<file path="src/rtl/full_adder_pkg.sv">
// Shared types and constants for the full_adder cell: truth table, default
// counter width and the sum/cout result struct.
package full_adder_pkg;

    localparam int CNT_W_DEFAULT = 8;

    typedef struct packed {
        logic sum;
        logic cout;
    } fa_result_t;

    // {sum,cout} indexed by {a,b,cin}; entry 7 is the leftmost pair
    localparam logic [7:0][1:0] FA_TT = {2'b11, 2'b01, 2'b01, 2'b10,
                                         2'b01, 2'b10, 2'b10, 2'b00};

    function automatic fa_result_t fa_lookup(input logic [2:0] idx);
        return fa_result_t'(FA_TT[idx]);
    endfunction

endpackage

</file>
<file path="src/rtl/full_adder_if.sv">
// Operand/result bundle of the full_adder cell; master drives operands,
// slave (the adder) drives combinational and registered results.
interface full_adder_if
    import full_adder_pkg::*;
    #(parameter int CNT_W = CNT_W_DEFAULT) ();

    logic             a;
    logic             b;
    logic             cin;
    logic             in_valid;
    logic             sum;
    logic             cout;
    logic             prop;
    logic             gen;
    logic             sum_q;
    logic             cout_q;
    logic             out_valid;
    logic [CNT_W-1:0] carry_cnt;
    logic             err_q;

    modport master (
        output a, b, cin, in_valid,
        input  sum, cout, prop, gen, sum_q, cout_q, out_valid, carry_cnt, err_q
    );

    modport slave (
        input  a, b, cin, in_valid,
        output sum, cout, prop, gen, sum_q, cout_q, out_valid, carry_cnt, err_q
    );

endinterface

</file>
<file path="src/rtl/full_adder_fa_cell.sv">
// Purely combinational 1-bit full adder cell with propagate/generate terms.
module fa_cell (
    input  logic a,
    input  logic b,
    input  logic cin,
    output logic sum,
    output logic cout,
    output logic prop,
    output logic gen
);

    assign prop = a ^ b;
    assign gen  = a & b;
    assign sum  = prop ^ cin;
    assign cout = gen | (cin & prop);

endmodule

</file>
<file path="src/rtl/full_adder.sv">
// Full adder with registered result, saturating carry-event counter and an
// optional redundant truth-table checker enabled by FULL_ADDER_CHECK_EN.
module full_adder
    import full_adder_pkg::*;
    #(parameter int CNT_W = CNT_W_DEFAULT) (
    input  logic         clk,
    input  logic         rst,
    full_adder_if.slave  fa
);

    localparam logic [CNT_W-1:0] CNT_MAX = '1;

    logic             c_sum;
    logic             c_cout;
    logic             c_prop;
    logic             c_gen;
    logic             sum_p1;
    logic             cout_p1;
    logic             vld_p1;
    logic [CNT_W-1:0] cnt_p1;
    logic             err_p1;

    function automatic logic [CNT_W-1:0] sat_inc(input logic [CNT_W-1:0] v);
        return (v == CNT_MAX) ? v : v + 1'b1;
    endfunction

    fa_cell u_cell (
        .a    (fa.a),
        .b    (fa.b),
        .cin  (fa.cin),
        .sum  (c_sum),
        .cout (c_cout),
        .prop (c_prop),
        .gen  (c_gen)
    );

    assign fa.sum  = c_sum;
    assign fa.cout = c_cout;
    assign fa.prop = c_prop;
    assign fa.gen  = c_gen;

    // p0 -> p1: capture qualified result and count carry events
    always_ff @(posedge clk or posedge rst) begin
        if (rst) begin
            sum_p1  <= 1'b0;
            cout_p1 <= 1'b0;
            vld_p1  <= 1'b0;
            cnt_p1  <= '0;
        end else begin
            vld_p1 <= fa.in_valid;
            if (fa.in_valid) begin
                sum_p1  <= c_sum;
                cout_p1 <= c_cout;
                if (c_cout) begin
                    cnt_p1 <= sat_inc(cnt_p1);
                end
            end
        end
    end

`ifdef FULL_ADDER_CHECK_EN
    fa_result_t ref_r;
    logic       mis;

    assign ref_r = fa_lookup({fa.a, fa.b, fa.cin});
    assign mis   = (ref_r.sum != c_sum) || (ref_r.cout != c_cout);

    // Sticky: only reset clears a detected disagreement
    always_ff @(posedge clk or posedge rst) begin
        if (rst) begin
            err_p1 <= 1'b0;
        end else if (fa.in_valid && mis) begin
            err_p1 <= 1'b1;
        end
    end
`else
    assign err_p1 = 1'b0;
`endif

    assign fa.sum_q     = sum_p1;
    assign fa.cout_q    = cout_p1;
    assign fa.out_valid = vld_p1;
    assign fa.carry_cnt = cnt_p1;
    assign fa.err_q     = err_p1;

endmodule

</file>
<file path="src/flat_wrapper.sv">
// flat-port wrapper written by rule: the top's interface ports become plain ports
module full_adder_flat import full_adder_pkg::*;
#(parameter int CNT_W = CNT_W_DEFAULT)
  (clk, rst, fa_a, fa_b, fa_cin, fa_in_valid, fa_sum, fa_cout, fa_prop, fa_gen, fa_sum_q, fa_cout_q, fa_out_valid, fa_carry_cnt, fa_err_q);
  full_adder_if #(.CNT_W(CNT_W)) fa_i ();
  input  logic clk;
  input  logic rst;
  input wire logic [$bits(fa_i.a)-1:0] fa_a;
  input wire logic [$bits(fa_i.b)-1:0] fa_b;
  input wire logic [$bits(fa_i.cin)-1:0] fa_cin;
  input wire logic [$bits(fa_i.in_valid)-1:0] fa_in_valid;
  output wire logic [$bits(fa_i.sum)-1:0] fa_sum;
  output wire logic [$bits(fa_i.cout)-1:0] fa_cout;
  output wire logic [$bits(fa_i.prop)-1:0] fa_prop;
  output wire logic [$bits(fa_i.gen)-1:0] fa_gen;
  output wire logic [$bits(fa_i.sum_q)-1:0] fa_sum_q;
  output wire logic [$bits(fa_i.cout_q)-1:0] fa_cout_q;
  output wire logic [$bits(fa_i.out_valid)-1:0] fa_out_valid;
  output wire logic [$bits(fa_i.carry_cnt)-1:0] fa_carry_cnt;
  output wire logic [$bits(fa_i.err_q)-1:0] fa_err_q;
  assign fa_i.a = fa_a;
  assign fa_i.b = fa_b;
  assign fa_i.cin = fa_cin;
  assign fa_i.in_valid = fa_in_valid;
  assign fa_sum = fa_i.sum;
  assign fa_cout = fa_i.cout;
  assign fa_prop = fa_i.prop;
  assign fa_gen = fa_i.gen;
  assign fa_sum_q = fa_i.sum_q;
  assign fa_cout_q = fa_i.cout_q;
  assign fa_out_valid = fa_i.out_valid;
  assign fa_carry_cnt = fa_i.carry_cnt;
  assign fa_err_q = fa_i.err_q;
  full_adder #(.CNT_W(CNT_W)) u_core (.clk(clk), .rst(rst), .fa(fa_i));
endmodule
</file>
<file path="config.mk">
export PLATFORM = ihp-sg13g2
export DESIGN_NAME = full_adder_flat
export DESIGN_NICKNAME = d
export VERILOG_FILES = /design/src/rtl/full_adder_pkg.sv /design/src/rtl/full_adder_if.sv /design/src/rtl/full_adder_fa_cell.sv /design/src/rtl/full_adder.sv /design/src/flat_wrapper.sv
export SDC_FILE = /design/constraint.sdc
export NUM_CORES = 1
export LEC_CHECK = 0
export ABC_AREA = 1
export BUFFER_PORTS_ARGS = -buffer_cell sg13g2_buf_2
export CORE_AREA = 17 17 80 83
export DETAILED_ROUTE_END_ITERATION = 10
export DIE_AREA = 0 0 97 100
export PLACE_DENSITY = 0.57
export SYNTH_ARGS = -nofsm -noshare
export SYNTH_HDL_FRONTEND = slang
export SYNTH_SLANG_ARGS = --single-unit
</file>
<file path="constraint.sdc">
create_clock -name clk -period 1.05 [get_ports clk]
set_input_delay 0.105 -clock clk [delete_from_list [all_inputs] [get_ports clk]]
set_output_delay 0.105 -clock clk [all_outputs]
set_load 0.02 [all_outputs]
</file>
<file path="ihp-sg13g2_excerpts/config.mk">
# Some lines of ihp-sg13g2/config.mk
# The design's config.mk overrides what is set with ?=.
export DONT_USE_CELLS += \
sg13g2_lgcp_1 \
sg13g2_sighold \
sg13g2_slgcp_1 \
sg13g2_dfrbp_2
export IO_PLACER_V ?= Metal2
export IO_PLACER_H ?= Metal3
export CORE_MARGIN ?= 17.5
export PLACE_DENSITY ?= 0.65
export MIN_ROUTING_LAYER    ?= Metal2
export MAX_ROUTING_LAYER    ?= Metal5
</file>
<file path="ihp-sg13g2_excerpts/tech.lef">
# Some lines of ihp-sg13g2/lef/sg13g2_tech.lef
LAYER Metal2
  TYPE ROUTING ;
  DIRECTION VERTICAL ;
  PITCH 0.48 ;
  WIDTH 0.20 ;
END Metal2
LAYER Metal3
  TYPE ROUTING ;
  DIRECTION HORIZONTAL ;
  PITCH 0.42 ;
  WIDTH 0.20 ;
END Metal3
LAYER Metal4
  TYPE ROUTING ;
  DIRECTION VERTICAL ;
  PITCH 0.48 ;
  WIDTH 0.20 ;
END Metal4
LAYER Metal5
  TYPE ROUTING ;
  DIRECTION HORIZONTAL ;
  PITCH 0.42 ;
  WIDTH 0.20 ;
END Metal5
# Some lines of ihp-sg13g2/lef/sg13g2_stdcell.lef
SITE CoreSite
  CLASS CORE ;
  SIZE 0.48 BY 3.78 ;
END CoreSite
</file>
<file path="ihp-sg13g2_excerpts/setRC.tcl">
# Some lines of ihp-sg13g2/setRC.tcl
# kohm/um and pF/um, for estimates until the routed wires are extracted.
set_layer_rc -layer Metal2 -resistance 2.53519E-03 -capacitance 1.69121E-04
set_layer_rc -layer Metal3 -resistance 1.54329E-03 -capacitance 1.82832E-04
set_layer_rc -layer Metal4 -resistance 6.31424E-04 -capacitance 1.66454E-04
set_layer_rc -layer Metal5 -resistance 6.84051E-04 -capacitance 8.57431E-05
set_wire_rc -signal -resistance 2.07259E-03 -capacitance 1.73072E-04
set_wire_rc -clock -resistance 2.48603E-03 -capacitance 1.44812E-04
</file>
<file path="ihp-sg13g2_excerpts/cells.lib">
/* Excerpt of the cell library that the flow read, with its values unchanged. It holds, for a
   selection of cell families, the type with the most total area after synthesis of the first run.
   Some cells of the worst setup path after layout of the first run are included. Delay tables are
   given for some arcs of that path, cut to the rows and columns near its slews and loads. Of an
   arc's conditions, only those that set its delay on the path are kept. Other cells, attributes and
   tables are omitted. */
/* ihp-sg13g2/lib/sg13g2_stdcell_typ_1p20V_25C.lib */
library (sg13g2_stdcell_typ_1p20V_25C) {
  delay_model : table_lookup;
  capacitive_load_unit (1,pf);
  leakage_power_unit : "1pW";
  time_unit : "1ns";
  voltage_unit : "1V";
  input_threshold_pct_fall : 50;
  input_threshold_pct_rise : 50;
  nom_temperature : 25;
  nom_voltage : 1.2;
  output_threshold_pct_fall : 50;
  output_threshold_pct_rise : 50;
  slew_lower_threshold_pct_fall : 20;
  slew_lower_threshold_pct_rise : 20;
  slew_upper_threshold_pct_fall : 80;
  slew_upper_threshold_pct_rise : 80;
  operating_conditions (sg13g2_stdcell_typ_1p20V_25C) {
    process : 1;
    temperature : 25;
    voltage : 1.2;
  }
  lu_table_template (TIMING_DELAY_7x7ds1) {
    variable_1 : input_net_transition;
    variable_2 : total_output_net_capacitance;
  }
  cell (sg13g2_dfrbpq_1) {
    area : 48.9888;
    cell_leakage_power : 510.516;
    pin (Q) {
      direction : "output";
      function : "IQ";
      timing () {
        related_pin : "CLK";
        timing_sense : non_unate;
        timing_type : rising_edge;
        cell_rise (TIMING_DELAY_7x7ds1) {
          index_1 ("0.0186, 0.0966, 0.174");
          index_2 ("0.0234, 0.039");
          values ( \
            "0.221556, 0.264872", \
            "0.259702, 0.303134", \
            "0.28525, 0.328671" \
          );
        }
      }
    }
    pin (CLK) {
      direction : "input";
      capacitance : 0.00276968;
      rise_capacitance : 0.00296935;
      fall_capacitance : 0.00253673;
    }
    pin (D) {
      direction : "input";
      capacitance : 0.00141962;
      rise_capacitance : 0.00140953;
      fall_capacitance : 0.00142972;
    }
    pin (RESET_B) {
      direction : "input";
      capacitance : 0.00508666;
      rise_capacitance : 0.00509659;
      fall_capacitance : 0.00507838;
    }
    ff (IQ,IQN) {
      clear : "RESET_B'";
      clocked_on : "CLK";
      next_state : "D";
    }
  }
  cell (sg13g2_inv_1) {
    area : 5.4432;
    cell_leakage_power : 63.0032;
    pin (Y) {
      direction : "output";
      function : "!(A)";
    }
    pin (A) {
      direction : "input";
      capacitance : 0.00286745;
      rise_capacitance : 0.0029192;
      fall_capacitance : 0.00281571;
    }
  }
  cell (sg13g2_nand2_1) {
    area : 7.2576;
    cell_leakage_power : 81.2456;
    pin (Y) {
      direction : "output";
      function : "!(A*B)";
    }
    pin (A) {
      direction : "input";
      capacitance : 0.00288593;
      rise_capacitance : 0.00292764;
      fall_capacitance : 0.00284422;
    }
    pin (B) {
      direction : "input";
      capacitance : 0.00297812;
      rise_capacitance : 0.00309603;
      fall_capacitance : 0.0028602;
    }
  }
  cell (sg13g2_nand2_2) {
    area : 10.8864;
    pin (Y) {
      direction : "output";
      function : "!(A*B)";
      timing () {
        related_pin : "B";
        timing_sense : negative_unate;
        timing_type : combinational;
        cell_fall (TIMING_DELAY_7x7ds1) {
          index_1 ("0.0186, 0.0966, 0.174, 0.3294");
          index_2 ("0.001, 0.0468");
          values ( \
            "0.0335398, 0.133185", \
            "0.0573555, 0.170153", \
            "0.0707263, 0.201703", \
            "0.0874377, 0.253501" \
          );
        }
      }
    }
    pin (A) {
      direction : "input";
      capacitance : 0.00559162;
      rise_capacitance : 0.00568422;
      fall_capacitance : 0.00549903;
    }
    pin (B) {
      direction : "input";
      capacitance : 0.00571313;
      rise_capacitance : 0.00595231;
      fall_capacitance : 0.00547395;
    }
  }
  cell (sg13g2_nor2_2) {
    area : 10.8864;
    cell_leakage_power : 165.861;
    pin (Y) {
      direction : "output";
      function : "!(A+B)";
      timing () {
        related_pin : "A";
        timing_sense : negative_unate;
        timing_type : combinational;
        cell_rise (TIMING_DELAY_7x7ds1) {
          index_1 ("0.0186, 0.0966");
          index_2 ("0.001, 0.0234");
          values ( \
            "0.0393946, 0.106203", \
            "0.0627281, 0.136898" \
          );
        }
      }
    }
    pin (A) {
      direction : "input";
      capacitance : 0.00580332;
      rise_capacitance : 0.0057576;
      fall_capacitance : 0.00584904;
    }
    pin (B) {
      direction : "input";
      capacitance : 0.00560432;
      rise_capacitance : 0.00575112;
      fall_capacitance : 0.00545751;
    }
  }
  cell (sg13g2_xnor2_1) {
    area : 14.5152;
    cell_leakage_power : 194.767;
    pin (Y) {
      direction : "output";
      function : "!(A^B)";
    }
    pin (A) {
      direction : "input";
      capacitance : 0.00562179;
      rise_capacitance : 0.00565498;
      fall_capacitance : 0.0055886;
    }
    pin (B) {
      direction : "input";
      capacitance : 0.00508831;
      rise_capacitance : 0.00510961;
      fall_capacitance : 0.00506701;
    }
  }
  cell (sg13g2_xor2_1) {
    area : 14.5152;
    pin (X) {
      direction : "output";
      function : "(A^B)";
      timing () {
        related_pin : "B";
        timing_sense : positive_unate;
        timing_type : combinational;
        when : "!A";
        cell_fall (TIMING_DELAY_7x7ds1) {
          index_1 ("0.0186, 0.0966");
          index_2 ("0.001, 0.0234, 0.039");
          values ( \
            "0.0809645, 0.141876, 0.177067", \
            "0.112178, 0.174534, 0.210026" \
          );
        }
      }
    }
    pin (A) {
      direction : "input";
      capacitance : 0.00574527;
      rise_capacitance : 0.00581365;
      fall_capacitance : 0.00567688;
    }
    pin (B) {
      direction : "input";
      capacitance : 0.00513561;
      rise_capacitance : 0.00521677;
      fall_capacitance : 0.00505445;
    }
  }
}
</file>
# ---- After elaboration in Yosys (flattened, before gate mapping)
# Cells that the tools add are included.
dict set report totals {
  mem_bits_ro 0
  mem_bits_rw 0
  wordCells 13
  reg_bits 11
  latchBits 0
  input_bits 6
  n_memories 0
}
dict set report classes {
  n_eq_ne 1
  order_cmp 0
  reduce_logical 1
  div_mod_pow 0
  n_mux 0
  n_addsub 1
  shifts 0
  multipliers 0
  n_bitwise 6
}
# op count
set ops {}
lappend ops {{adder 8 x 1 -> 8 bit (second input constant)} 1}
lappend ops {{equality test 8 bit (second input constant)} 1}
lappend ops {{AND reduction 3 bit} 1}
lappend ops {{AND 1 bit} 2}
lappend ops {{bitwise XOR 1 bit} 2}
lappend ops {{inverter 1 bit} 1}
lappend ops {{OR 1 bit} 1}

# ---- Logic depth before layout (Yosys ltp)
# Gate-level depths: netlist of the first run.
dict set report depth {
  word_depth 4
  ltp_mapped 8
  ltp_nobuf 8
}

# ---- Cells and area by module
# Synthesis of the first run repeated with hierarchy kept, for this count alone.
dict set report hier_totals {
  cells_unflattened 72
  hier_area_um2 1063.2
}
# module cells_each seq_area_each_um2 n_inst area_each_um2
set modules_own_cells {}
lappend modules_own_cells {full_adder 60 538.9 1 970.7}
lappend modules_own_cells {fa_cell 12 0.0 1 92.5}

# ---- Least setup slack after synthesis of the first run
# OpenSTA, ideal clock, no wires.
dict set report synth_timing {
  path_type {reg-to-reg}
  start {register u_core.cnt_p1[5] (netlist: u_core.fa.carry_cnt[5])}
  end {register u_core.cnt_p1[0] (netlist: u_core.fa.carry_cnt[0])}
  required_ns 0.922
  arrival_time_ns 0.787
  period_less_slack_ns 0.915
  stages_incl_launch_ff 6
  setup_slack_ns 0.135
  path_cell_list {dfrbpq_1 > inv_1 > nor3_1 > nor2b_1 > nor2_2 > xor2_1}
}
dict set report synth_via {
  elab_chain_cells 3
}
# element line_no
set synth_rtl {}
lappend synth_rtl {{start, declared} full_adder.sv:20} ;# logic [CNT_W-1:0] cnt_p1;
lappend synth_rtl {{start signal, assigned} full_adder.sv:55} ;# cnt_p1 <= sat_inc(cnt_p1);
lappend synth_rtl {{equality test 8 bit} full_adder.sv:24} ;# return (v == CNT_MAX) ? v : v + 1'b1;
lappend synth_rtl {{inverter 1 bit (no line)} -}
lappend synth_rtl {{AND reduction 3 bit (no line)} -}
# Every way passes these cells.
# A chain may end at the register's enable or synchronous reset.

# ---- Worst setup path in the final report of the first run
dict set report layout_timing {
  start {register u_core.cnt_p1[0] (netlist: u_core.fa.carry_cnt[0])}
  end {register u_core.cnt_p1[0] (netlist: u_core.fa.carry_cnt[0])}
}
dict set report layout_via {
  elab_chain_cells 3
  word_cells_on_any_way 4
  cone_classes {add/sub: 1; eq/ne: 1; bitwise: 1; reduce/logical: 1}
}
# element
set layout_rtl {}
lappend layout_rtl {{parallel branches: the longest is 3 deep, another holds adder 8 x 1 -> 8 bit}}
# Several ways; the timed one is not identified.

# ---- Cells and area after synthesis of the first run, for the excerpt's cell types
# lib_cell count total_area_um2
set synth_cell_usage {}
lappend synth_cell_usage {dfrbpq_1 11 538.9}
lappend synth_cell_usage {nand2_1 21 152.4}
lappend synth_cell_usage {xnor2_1 4 58.1}
lappend synth_cell_usage {inv_1 10 54.4}
lappend synth_cell_usage {nand2_2 4 43.5}
lappend synth_cell_usage {nor2_2 3 32.7}
lappend synth_cell_usage {xor2_1 2 29.0}
lappend synth_cell_usage {{other types (11)} 16 148.8}
lappend synth_cell_usage {total 71 1057.8}

# ---- Slew, load and delay along the final worst setup path of the first run
# With extracted wires. A load is pins plus wire; the timer also models wire resistance, so a delay can differ from the table's value at that load.
dict set report layout_path_start {
  path_type {reg-to-reg}
  launch_clk_at_ns 0.1638
}
# lib_cell arc edge_in_out input_wire_delay_ns input_transition_ns output_load_pF arc_delay_ns t_out_ns
set layout_path_arcs {}
lappend layout_path_arcs {dfrbpq_1 {CLK to Q} {rise to rise} 0.0000 0.0677 0.0263 0.2536 0.4175}
lappend layout_path_arcs {nand2_2 {B to Y} {rise to fall} 0.0001 0.1126 0.0133 0.0913 0.5089}
lappend layout_path_arcs {nor2_2 {A to Y} {fall to rise} 0.0000 0.0582 0.0181 0.1051 0.6140}
lappend layout_path_arcs {nand2_2 {A to Y} {rise to fall} 0.0002 0.0939 0.0178 0.0920 0.7062}
lappend layout_path_arcs {nor2b_1 {A to Y} {fall to rise} 0.0002 0.0735 0.0074 0.0915 0.7979}
lappend layout_path_arcs {nor2_2 {A to Y} {rise to fall} 0.0001 0.0845 0.0270 0.0901 0.8882}
lappend layout_path_arcs {xor2_1 {B to X} {fall to fall} 0.0005 0.0626 0.0034 0.1052 0.9938}
dict set report layout_capture {
  arrival_time_ns 0.9939
  required_ns 1.0989
  setup_slack_ns 0.1050
}

==> flow_metrics.py, run 1 <==
metrics = {
    "drt": {
        "finalWirelength_mm": 1.98,
        "drcViolationCount": 0,
        "top_layer_used": "Metal4",
        "antenna_left": 0,
        "drt_pre_antenna_iters": 2,
        "wire_per_inst_um": 20.4,
        "drt_iter0_drc": 43,
        "wl_metal2_um": 942,
        "via_count": 493,
        "via_per_inst": 5.08,
        "metal4_length_um": 20,
        "wl_metal3_mm": 1.01,
    },
    "hold_path": {
        "holdPathStages": 1,
        "hp-class": "in2reg",
        "worstHoldStart": "fa_in_valid",
        "min_to": "u_core.fa.out_valid",
    },
    "sta": {
        "hold_viol": 0,
        "final.min_clock_period_ns": 0.945,
        "period_share": 0.900,
        "rsz0062_at_grt": "false",
        "drv_slew": 0,
        "slew_headroom": 0.925,
        "finalClockSkew_ns": 0.00252,
        "tightest_slew_ns": 0.187,
        "fmax_ghz": 1.06,
        "hold-worst-slack_ns": 0.0500,
        "finalSetupTns_ns": 0,
        "drv_fanout": 0,
        "setup_viol": 0,
        "setup_slack_ns": 0.105,
    },
    "power": {
        "irDropWorstVdd_uv": 8060,
        "power_uw": 1240,
        "p_leak_uw": 0.156,
        "power_density_nw_per_um2": 959,
    },
    "worst_setup_path": {
        "worstReg2RegEnd": "u_core.fa.carry_cnt[0]",
        "cp_cell_sequence": "nand2_2, nor2_2, nand2_2, nor2b_1, nor2_2, xor2_1",
        "critPathMaxFanout": 6,
        "cp.required_ns": 1.10,
        "r2r-start": "u_core.fa.carry_cnt[0]",
        "critPathKind": "reg2reg",
        "cp-start-kind": "register",
        "end_kind": "register",
        "critPathSlowestCell": "dfrbpq_1",
        "cp.arrival_ns": 0.99,
        "r2r_slack_ns": 0.10,
        "slowest_delay_ns": 0.25,
        "r2r_cells": 6,
    },
    "global_route": {
        "grt_start_max_net_pins": 8,
        "antenna_found_initial": 0,
        "overflow": 0,
        "grt.total_usage": 0.0326,
        "grt_pass1_vias": 540,
        "grt_pass1_wl_mm": 3.25,
    },
    "run_status": {
        "status": "completed",
    },
    "floorplan": {
        "well_tap_count": 0,
        "core_area_um2": 3770,
        "num_rows": 16,
        "initial_core_util": 0.280,
        "die_x_um": 97,
        "die_y_um": 100,
        "die_area_um2": 9700,
        "pin_count": 22,
    },
    "logic_synthesis": {
        "postSynthCellCount": 71,
        "synthXorXnorAreaFrac": 0.0823,
        "yosysSeqAreaShare": 0.509,
        "synth_simple_gate_area_frac": 0.285,
        "ys_ff_latch": 11,
        "syn-num-nets": 77,
        "synth_comb_area_leader": "simple AND/OR/NAND/NOR gates",
        "synth-compound-area-share": 0.0343,
        "syn-cell-area_um2": 1060,
        "synth_cell_type_count": 18,
        "muxShareOfSynthArea": 0.0172,
        "ys_warn_count": 1,
        "syn_avg_cell_area_um2": 14.9,
    },
    "clock_network": {
        "cts-resized-gates": 0,
        "htree_levels": 1,
        "cts_buffers": 3,
        "worstSkewPairLatency_ns": 0.16,
        "clkSlewWorstSetupHoldPaths_ns": 0.07,
        "cts-root-buf": "buf_2",
        "cts.sinks": 11,
        "postCtsSetupRepairBufs": 0,
        "cts_buffer_depth": 2,
        "cts_hold_buf": 0,
        "cts_tree": "built",
    },
    "place": {
        "port_buffers": 20,
        "hpwlAfterDp_mm": 1.57,
        "post-place-ws_ns": 0.117,
        "place_congestion": 0.510,
        "dpl_cell_area_um2": 1260,
    },
    "finish": {
        "area_delta_synth_final_pct": 22.1,
        "nets": 104,
        "final_cell_mix": "buf_2, nand2_1, inv_1",
        "drive_gt1_frac": 0.351,
        "final_common_cell": "buf_2",
        "antenna_cells": 0,
        "fin_area_um2": 1290,
    },
    "run": {
        "maxCapViolCount": 0,
    },
}
state kept, by name, summed over array words and instances (netlist names):
name and flops:
u_core.fa.cout_q 1, u_core.fa.carry_cnt 8, u_core.fa.sum_q 1, u_core.fa.out_valid 1
how the worst max path moves through the flow:
| stage | depth (start not counted) | startpoint | to | slack (ns) |
|---|---|---|---|---|
| after floorplan | 5 | u_core.fa.carry_cnt[5] | u_core.fa.carry_cnt[0] | 0.14 |
| after detailed placement | 6 | u_core.fa.carry_cnt[0] | u_core.fa.carry_cnt[0] | 0.12 |
| final | 6 | u_core.fa.carry_cnt[0] | u_core.fa.carry_cnt[0] | 0.10 |
| after global routing | 8 | u_core.fa.carry_cnt[0] | u_core.fa.carry_cnt[5] | 0.002 |
| after global placement | 6 | u_core.fa.carry_cnt[0] | u_core.fa.carry_cnt[0] | 0.15 |
| after CTS | 6 | u_core.fa.carry_cnt[0] | u_core.fa.carry_cnt[0] | 0.1 |
per-stage QoR:
stage | utilization | cells
after global placement | 0.333 | 93
final | 0.342 | 97
after CTS | 0.341 | 97
after global routing | 0.342 | 97
after floorplan | - | 71
after detailed placement | 0.333 | 93
worst max-delay path, delay by kind of cell (launching register included):
family        cells  cell delay [ns]
simple gates      5             0.47
flops             1             0.25
xor+xnor          1             0.11
where the power goes:
part           total, uW  switching (uW)  internal [uW]
Combinational        308             171            137
Clock                149            89.2           60.1
Sequential           781            78.6            703
Total               1240             339            900
metal layers:
| metal | vias to the layer above | global-route usage |
|---|---|---|
| Metal4 | 0 | 0 |
| Metal2 | 214 | 0.0714 |
| Metal3 | 4 | 0.0604 |
| Metal5 | - | 0 |
| Metal1 | 275 | - |
synth_stat cells:
master | instances | area [um2]
nor2_2 | 3 | 32.7
inv_1 | 10 | 54.4
mux2_1 | 1 | 18.1
nand2_1 | 21 | 152
a21oi_1 | 1 | 9.07
tielo | 1 | 7.26
inv_2 | 1 | 7.26
nor3_1 | 2 | 18.1
xnor2_1 | 4 | 58.1
xor2_1 | 2 | 29.0
o21ai_1 | 3 | 27.2
nor2_1 | 1 | 7.26
nor2b_1 | 1 | 9.07
nand4_1 | 1 | 10.9
dfrbpq_1 | 11 | 539
buf_1 | 1 | 7.26
nand3_1 | 3 | 27.2
nand2_2 | 4 | 43.5
cell families after synthesis:
group | after synthesis
buffers and inverters | 12
AO/OA/AOI/OAI | 4
AND/OR/NAND/NOR | 36
other | 1
multiplexers | 1
flip-flops | 11
XOR/XNOR | 6
layout make-up:
type                    instances  area (um2)
clock buffers                   3        27.2
clock inverters                 1        5.44
fillers                       269        2480
inverters                      11        61.7
multi-input cells              47         443
flip-flops and latches         11         543
tie cells                       1        7.26
repair buffers                 23         205
Power figures use the tool's default switching activity.
==> run 2, diff against run 1 <==
--- a/config.mk
+++ b/config.mk
@@ -5,12 +5,11 @@
 export SDC_FILE = /design/constraint.sdc
 export NUM_CORES = 1
 export LEC_CHECK = 0
-export ABC_AREA = 1
 export BUFFER_PORTS_ARGS = -buffer_cell sg13g2_buf_2
 export CORE_AREA = 17 17 80 83
 export DETAILED_ROUTE_END_ITERATION = 10
 export DIE_AREA = 0 0 97 100
-export PLACE_DENSITY = 0.57
+export PLACE_DENSITY = 0.55
 export SYNTH_ARGS = -nofsm -noshare
 export SYNTH_HDL_FRONTEND = slang
 export SYNTH_SLANG_ARGS = --single-unit
==> flow_metrics.py, run 2 <==
metrics = {
    "drt": {
        "antenna_left": 0,
        "via_count": 427,
        "drcViolationCount": 0,
        "drt_iter0_drc": 17,
        "wire_per_inst_um": 21.5,
        "finalWirelength_mm": 1.76,
        "drt_pre_antenna_iters": 2,
        "via_per_inst": 5.21,
    },
    "sta": {
        "setup_viol": 0,
        "tightest_slew_ns": 0.228,
        "slew_headroom": 0.909,
        "drv_slew": 0,
        "drv_fanout": 0,
        "finalSetupTns_ns": 0,
        "finalClockSkew_ns": 0.00432,
        "rsz0062_at_grt": "false",
        "fmax_ghz": 1.11,
        "setup_slack_ns": 0.148,
        "period_share": 0.859,
        "hold_viol": 0,
        "final.min_clock_period_ns": 0.902,
    },
    "finish": {
        "final_common_cell": "buf_2",
        "fin_util": 0.326,
        "nets": 89,
        "largest_register_ffs": 8,
        "final_cells": 82,
        "area_delta_synth_final_pct": 24.8,
        "final_cell_mix": "buf_2, dfrbpq_1, inv_1",
        "drive_gt1_frac": 0.329,
        "antenna_cells": 0,
    },
    "place": {
        "port_buffers": 20,
        "placedCellCount": 78,
        "hpwlAfterDp_mm": 1.48,
        "post-place-ws_ns": 0.111,
        "place_congestion": 0.472,
    },
    "worst_setup_path": {
        "critPathMaxFanout": 5,
        "cp_cell_sequence": "nand4_1, buf_1, nor3_1, mux2_1",
        "cp.required_ns": 1.10,
        "crit_family": "simple AND/OR/NAND/NOR gates",
        "r2r_slack_ns": 0.15,
        "r2r-start": "u_core.fa.carry_cnt[2]",
        "cp-start-kind": "register",
        "cp.arrival_ns": 0.96,
        "crit_cells": 4,
        "critPathSlowestCell": "dfrbpq_1",
        "crit_path_end": "u_core.fa.carry_cnt[5]",
        "cp-startpoint": "u_core.fa.carry_cnt[2]",
        "worstReg2RegEnd": "u_core.fa.carry_cnt[5]",
        "end_kind": "register",
        "r2r_cells": 4,
        "cp_num_buf_inv": 1,
        "slowest_delay_ns": 0.22,
        "critPathKind": "reg2reg",
    },
    "floorplan": {
        "num_rows": 16,
        "initial_core_util": 0.262,
        "pin_count": 22,
        "die_x_um": 97,
        "core_area_um2": 3770,
        "well_tap_count": 0,
        "die_area_um2": 9700,
        "die_y_um": 100,
    },
    "logic_synthesis": {
        "syn-num-nets": 60,
        "postSynthCellCount": 54,
        "synth_common_cells": "dfrbpq_1, inv_1, nand2_1, mux2_1, o21ai_1",
        "yosysSeqAreaShare": 0.546,
        "yosysMostFrequentCell": "dfrbpq_1",
        "ys_warn_count": 1,
        "syn-cell-area_um2": 987,
        "synth_area_leaders": "dfrbpq_1, mux2_1, nand2_1",
        "synth_top_area_share": 0.546,
        "synth-main-ff-cell": "dfrbpq_1",
        "syn_avg_cell_area_um2": 18.3,
        "ys_ff_latch": 11,
        "yosysTopAreaCell": "dfrbpq_1",
        "synth_cell_type_count": 17,
    },
    "clock_network": {
        "postCtsSetupRepairBufs": 0,
        "cts_tree": "built",
        "cts_hold_buf": 0,
        "cts.sinks": 11,
        "worstSkewPairLatency_ns": 0.16,
        "cts-resized-gates": 0,
        "cts-root-buf": "buf_2",
        "htree_levels": 1,
        "cts_buffers": 3,
        "cts_buffer_depth": 2,
        "clkSlewWorstSetupHoldPaths_ns": 0.06,
    },
    "power": {
        "irDropWorstVdd_uv": 3880,
        "p_leak_uw": 0.162,
        "power.switching_uw": 377,
        "p_comb_frac": 0.313,
        "power_density_nw_per_um2": 1100,
        "pwr-share-seq": 0.583,
        "p_int_uw": 981,
        "p_sw_frac": 0.277,
        "clockPowerShare": 0.104,
        "power_uw": 1360,
    },
    "global_route": {
        "grt.total_usage": 0.0279,
        "grt_pass1_vias": 456,
        "grt_pass1_wl_mm": 2.78,
        "antenna_found_initial": 0,
        "overflow": 0,
        "grt_start_max_net_pins": 7,
    },
    "run": {
        "maxCapViolCount": 0,
    },
    "hold_path": {
        "hp-class": "in2reg",
    },
    "run_status": {
        "status": "completed",
    },
}
## run 2: metal layers
metal,vias up,part of all wire,wire length (um),global-route usage
Metal2,183,0.56,985,0.0714
Metal4,0,0,0,0
Metal1,244,-,-,-
Metal3,0,0.44,773,0.0441
Metal5,-,0,0,0
## run 2: through the flow
stage	cell area, um2	hold slack [ns]
2_1_floorplan	987	0.137
3_3_place_gp	1200	0.233
3_5_place_dp	1200	0.233
4_1_cts	1230	0.0581
5_1_grt	1230	0.0472
6_report	1230	0.0626
## run 2: worst min-delay path by stage
stage | startpoint | to | slack (ns) | cells after the start
after floorplan | fa_in_valid | u_core.fa.out_valid | 0.14 | 0
after global placement | fa_in_valid | u_core.fa.out_valid | 0.23 | 1
after detailed placement | fa_in_valid | u_core.fa.out_valid | 0.23 | 1
after CTS | fa_in_valid | u_core.fa.out_valid | 0.06 | 1
after global routing | fa_in_valid | u_core.fa.out_valid | 0.05 | 1
final | fa_in_valid | u_core.fa.out_valid | 0.06 | 1
## run 2: cells by family (layout without fill, tap and decap cells)
family / after synthesis / in the layout / synth area share
AOI/OAI and AO/OA: 11 / 11 / 0.110
xor gates and xnor gates: 2 / 2 / 0.0294
buffers and inverters: 8 / 36 / 0.0460
DFF: 11 / 11 / 0.546
other: 1 / 1 / 0.00735
muxes: 7 / 7 / 0.131
and+or+nand+nor: 14 / 14 / 0.131
## run 2: area by class of cell
cell class              instances  area (um2)
flip-flops and latches         11         539
tie cells                       1        7.26
multi-input cells              34         396
repair buffers                 25         220
fillers                       261        2540
clock inverters                 1        5.44
inverters                       7        38.1
clock buffers                   3        27.2
## run 2: power by group through the flow
stage	Sequential, uW	Combinational [uW]	Clock (uW)
floorplan	882	166	0
global placement	798	428	0
detailed placement	802	434	0
CTS	793	435	147
global route	802	476	166
finish	791	425	141
## run 2: worst register-to-register path, stage delays in order, from the launching register on
cell and delay, ns:
dfrbpq_1 0.22, nand4_1 0.11, buf_1 0.13, nor3_1 0.15, mux2_1 0.19
==> run 3, diff against run 2 <==
--- a/config.mk
+++ b/config.mk
@@ -5,11 +5,12 @@
 export SDC_FILE = /design/constraint.sdc
 export NUM_CORES = 1
 export LEC_CHECK = 0
+export ABC_AREA = 1
 export BUFFER_PORTS_ARGS = -buffer_cell sg13g2_buf_2
 export CORE_AREA = 17 17 80 83
 export DETAILED_ROUTE_END_ITERATION = 10
 export DIE_AREA = 0 0 97 100
-export PLACE_DENSITY = 0.55
+export PLACE_DENSITY = 0.59
 export SYNTH_ARGS = -nofsm -noshare
 export SYNTH_HDL_FRONTEND = slang
 export SYNTH_SLANG_ARGS = --single-unit
==> constraint.sdc (replaced) <==
create_clock -name clk -period 0.8 [get_ports clk]
set_input_delay 0.08 -clock clk [delete_from_list [all_inputs] [get_ports clk]]
set_output_delay 0.08 -clock clk [all_outputs]
set_load 0.02 [all_outputs]
==> flow_metrics.py, run 3 (same netlist as run 1, synthesis figures left out) <==
metrics = {
    "place": {
        "port_buffers": 20,
        "place_congestion": 0.527,
        "hpwlAfterDp_mm": 1.71,
        "dpl_cell_area_um2": 1350,
    },
    "sta": {
        "setup_viol": 6,
        "rsz0062_at_grt": "true",
        "slew_headroom": 0.930,
        "fmax_ghz": 1.22,
        "drv_fanout": 0,
        "hold_viol": 0,
        "drv_slew": 0,
        "hold-worst-slack_ns": 0.0270,
        "period_share": 1.02,
        "setup_slack_ns": -0.0177,
        "finalClockSkew_ns": 0.000219,
        "tightest_slew_ns": 0.177,
        "final.min_clock_period_ns": 0.818,
    },
    "clock_network": {
        "clkSlewWorstSetupHoldPaths_ns": 0.07,
        "worstSkewPairLatency_ns": 0.16,
        "cts-root-buf": "buf_2",
        "cts_hold_buf": 0,
        "cts_tree": "built",
        "cts.sinks": 11,
        "cts_buffer_depth": 2,
        "cts_buffers": 3,
        "htree_levels": 1,
    },
    "global_route": {
        "grt_pass1_wl_mm": 3.72,
        "globalRoutemetal3Util": 0.0570,
        "overflow": 0,
        "grtUsagemetal2": 0.0959,
        "grt.total_usage": 0.0368,
        "antenna_found_initial": 0,
        "grt_util_metal4": 0,
        "grt_start_max_net_pins": 7,
        "grt_pass1_vias": 597,
        "busiest_layer": "Metal2",
    },
    "worst_setup_path": {
        "cp_num_buf_inv": 1,
        "end_kind": "register",
        "crit_family": "simple AND/OR/NAND/NOR gates",
        "r2r_slack_ns": -0.02,
        "cp.arrival_ns": 0.88,
        "critPathMaxFanout": 3,
        "r2r-start": "u_core.fa.carry_cnt[3]",
        "r2r_cells": 8,
        "crit_cells": 8,
        "worstReg2RegEnd": "u_core.fa.carry_cnt[6]",
        "cp-start-kind": "register",
        "path_common_cell": "nand2_1",
        "cp_cell_sequence": "nand2_2, nor2_2, buf_2, nand3_1, nand2_1, nand2_1, nand2_1, nand2_1",
        "slowest_delay_ns": 0.20,
        "critPathKind": "reg2reg",
        "cp.required_ns": 0.86,
        "critPathSlowestCell": "dfrbpq_2",
    },
    "floorplan": {
        "core_area_um2": 3770,
        "die_area_um2": 9700,
        "well_tap_count": 0,
        "initial_core_util": 0.280,
        "pin_count": 22,
        "num_rows": 16,
        "die_x_um": 97,
        "die_y_um": 100,
    },
    "drt": {
        "wire_per_inst_um": 21.1,
        "drcViolationCount": 0,
        "finalWirelength_mm": 2.27,
        "wl_metal3_mm": 1.03,
        "metal4_length_um": 19,
        "antenna_left": 0,
        "drt_pre_antenna_iters": 4,
        "via_count": 531,
        "drt_iter0_drc": 29,
        "wl_metal2_mm": 1.22,
        "via_per_inst": 4.92,
    },
    "finish": {
        "final_common_cell": "buf_2",
        "area_delta_synth_final_pct": 34.8,
        "fin_area_um2": 1430,
        "drive_gt1_frac": 0.435,
        "fin_util": 0.378,
        "nFillCells": 262,
        "largest_register_ffs": 8,
        "nets": 115,
        "final_cell_mix": "buf_2, nand2_1, inv_1, buf_1",
        "antenna_cells": 0,
    },
    "run_status": {
        "status": "complete, but fails checks",
        "violations": "negative setup slack",
    },
    "power": {
        "power_density_nw_per_um2": 1200,
        "p_leak_uw": 0.151,
        "irDropWorstVdd_uv": 11100,
        "power_uw": 1710,
    },
    "run": {
        "maxCapViolCount": 0,
    },
    "hold_path": {
        "worstHoldStart": "fa_in_valid",
        "min_to": "u_core.fa.out_valid",
        "hp-class": "in2reg",
        "holdPathStages": 1,
    },
}
-- run 3: changes by cell type in the layout (fill, tap and decap cells not counted), moves of 3 or more --
cell and change:
nor2_2 +3, nand3_1 +3, mux2_1 -5, buf_1 +6
dfrbpq_2 +6, dfrbpq_1 -6, xnor2_1 +4, nand2_1 +12
a21oi_1 -3, nand2_2 +6
-- run 3: metrics by stage --
step	TNS [ns]	worst slack, ns	cells
floorplan	-0.114	-0.0330	71
global placement	-0.0218	-0.0181	101
detailed placement	-0.179	-0.0481	101
CTS	-0.0209	-0.0129	108
global route	-0.379	-0.0685	108
finish	-0.0350	-0.0177	108
-- run 3: worst max-delay path by stage --
stage | start | endpoint | slack, ns
2_1_floorplan | fa_a | u_core.fa.carry_cnt[0] | -0.03
6_report | u_core.fa.carry_cnt[3] | u_core.fa.carry_cnt[6] | -0.02
3_3_place_gp | fa_cin | u_core.fa.carry_cnt[0] | -0.02
5_1_grt | u_core.fa.carry_cnt[3] | u_core.fa.carry_cnt[6] | -0.07
4_1_cts | u_core.fa.carry_cnt[1] | u_core.fa.carry_cnt[6] | -0.01
3_5_place_dp | fa_a | u_core.fa.carry_cnt[0] | -0.05
-- run 3: worst register-to-register path, stage delays in order, from the launching register on --
cell	delay [ns]
dfrbpq_2	0.20
nand2_2	0.06
nor2_2	0.08
buf_2	0.10
nand3_1	0.09
nand2_1	0.06
nand2_1	0.05
nand2_1	0.04
nand2_1	0.04
-- run 3: repair_timing --
item / CTS / global route
setup buffers: 3 / 0
pin swaps: 2 / 3
gates resized for setup: 2 / 5
endpoints found under the setup margin: 6 / 9
-- run 3: power by group --
group          total (uW)  internal, uW  switching, uW
combinational         520           222            297
clock                 198          78.9            119
sequential            993           931           61.9
total                1710          1230            479
-- run 3: final cells by class --
cell class | count | area, um2 | area share
repair buffers | 34 | 305 | 0.214
tie cells | 1 | 7.26 | 0.00509
multi-input cells | 47 | 468 | 0.328
clock buffers | 3 | 27.2 | 0.0191
clock inverters | 1 | 5.44 | 0.00382
inverters | 11 | 63.5 | 0.0445
flip-flops and latches | 11 | 550 | 0.385
-- run 3: layer usage --
layer / up-vias / part of all wire
Metal5: - / 0
Metal4: 0 / 0.0084
Metal3: 5 / 0.45
Metal2: 230 / 0.54
Metal1: 296 / -
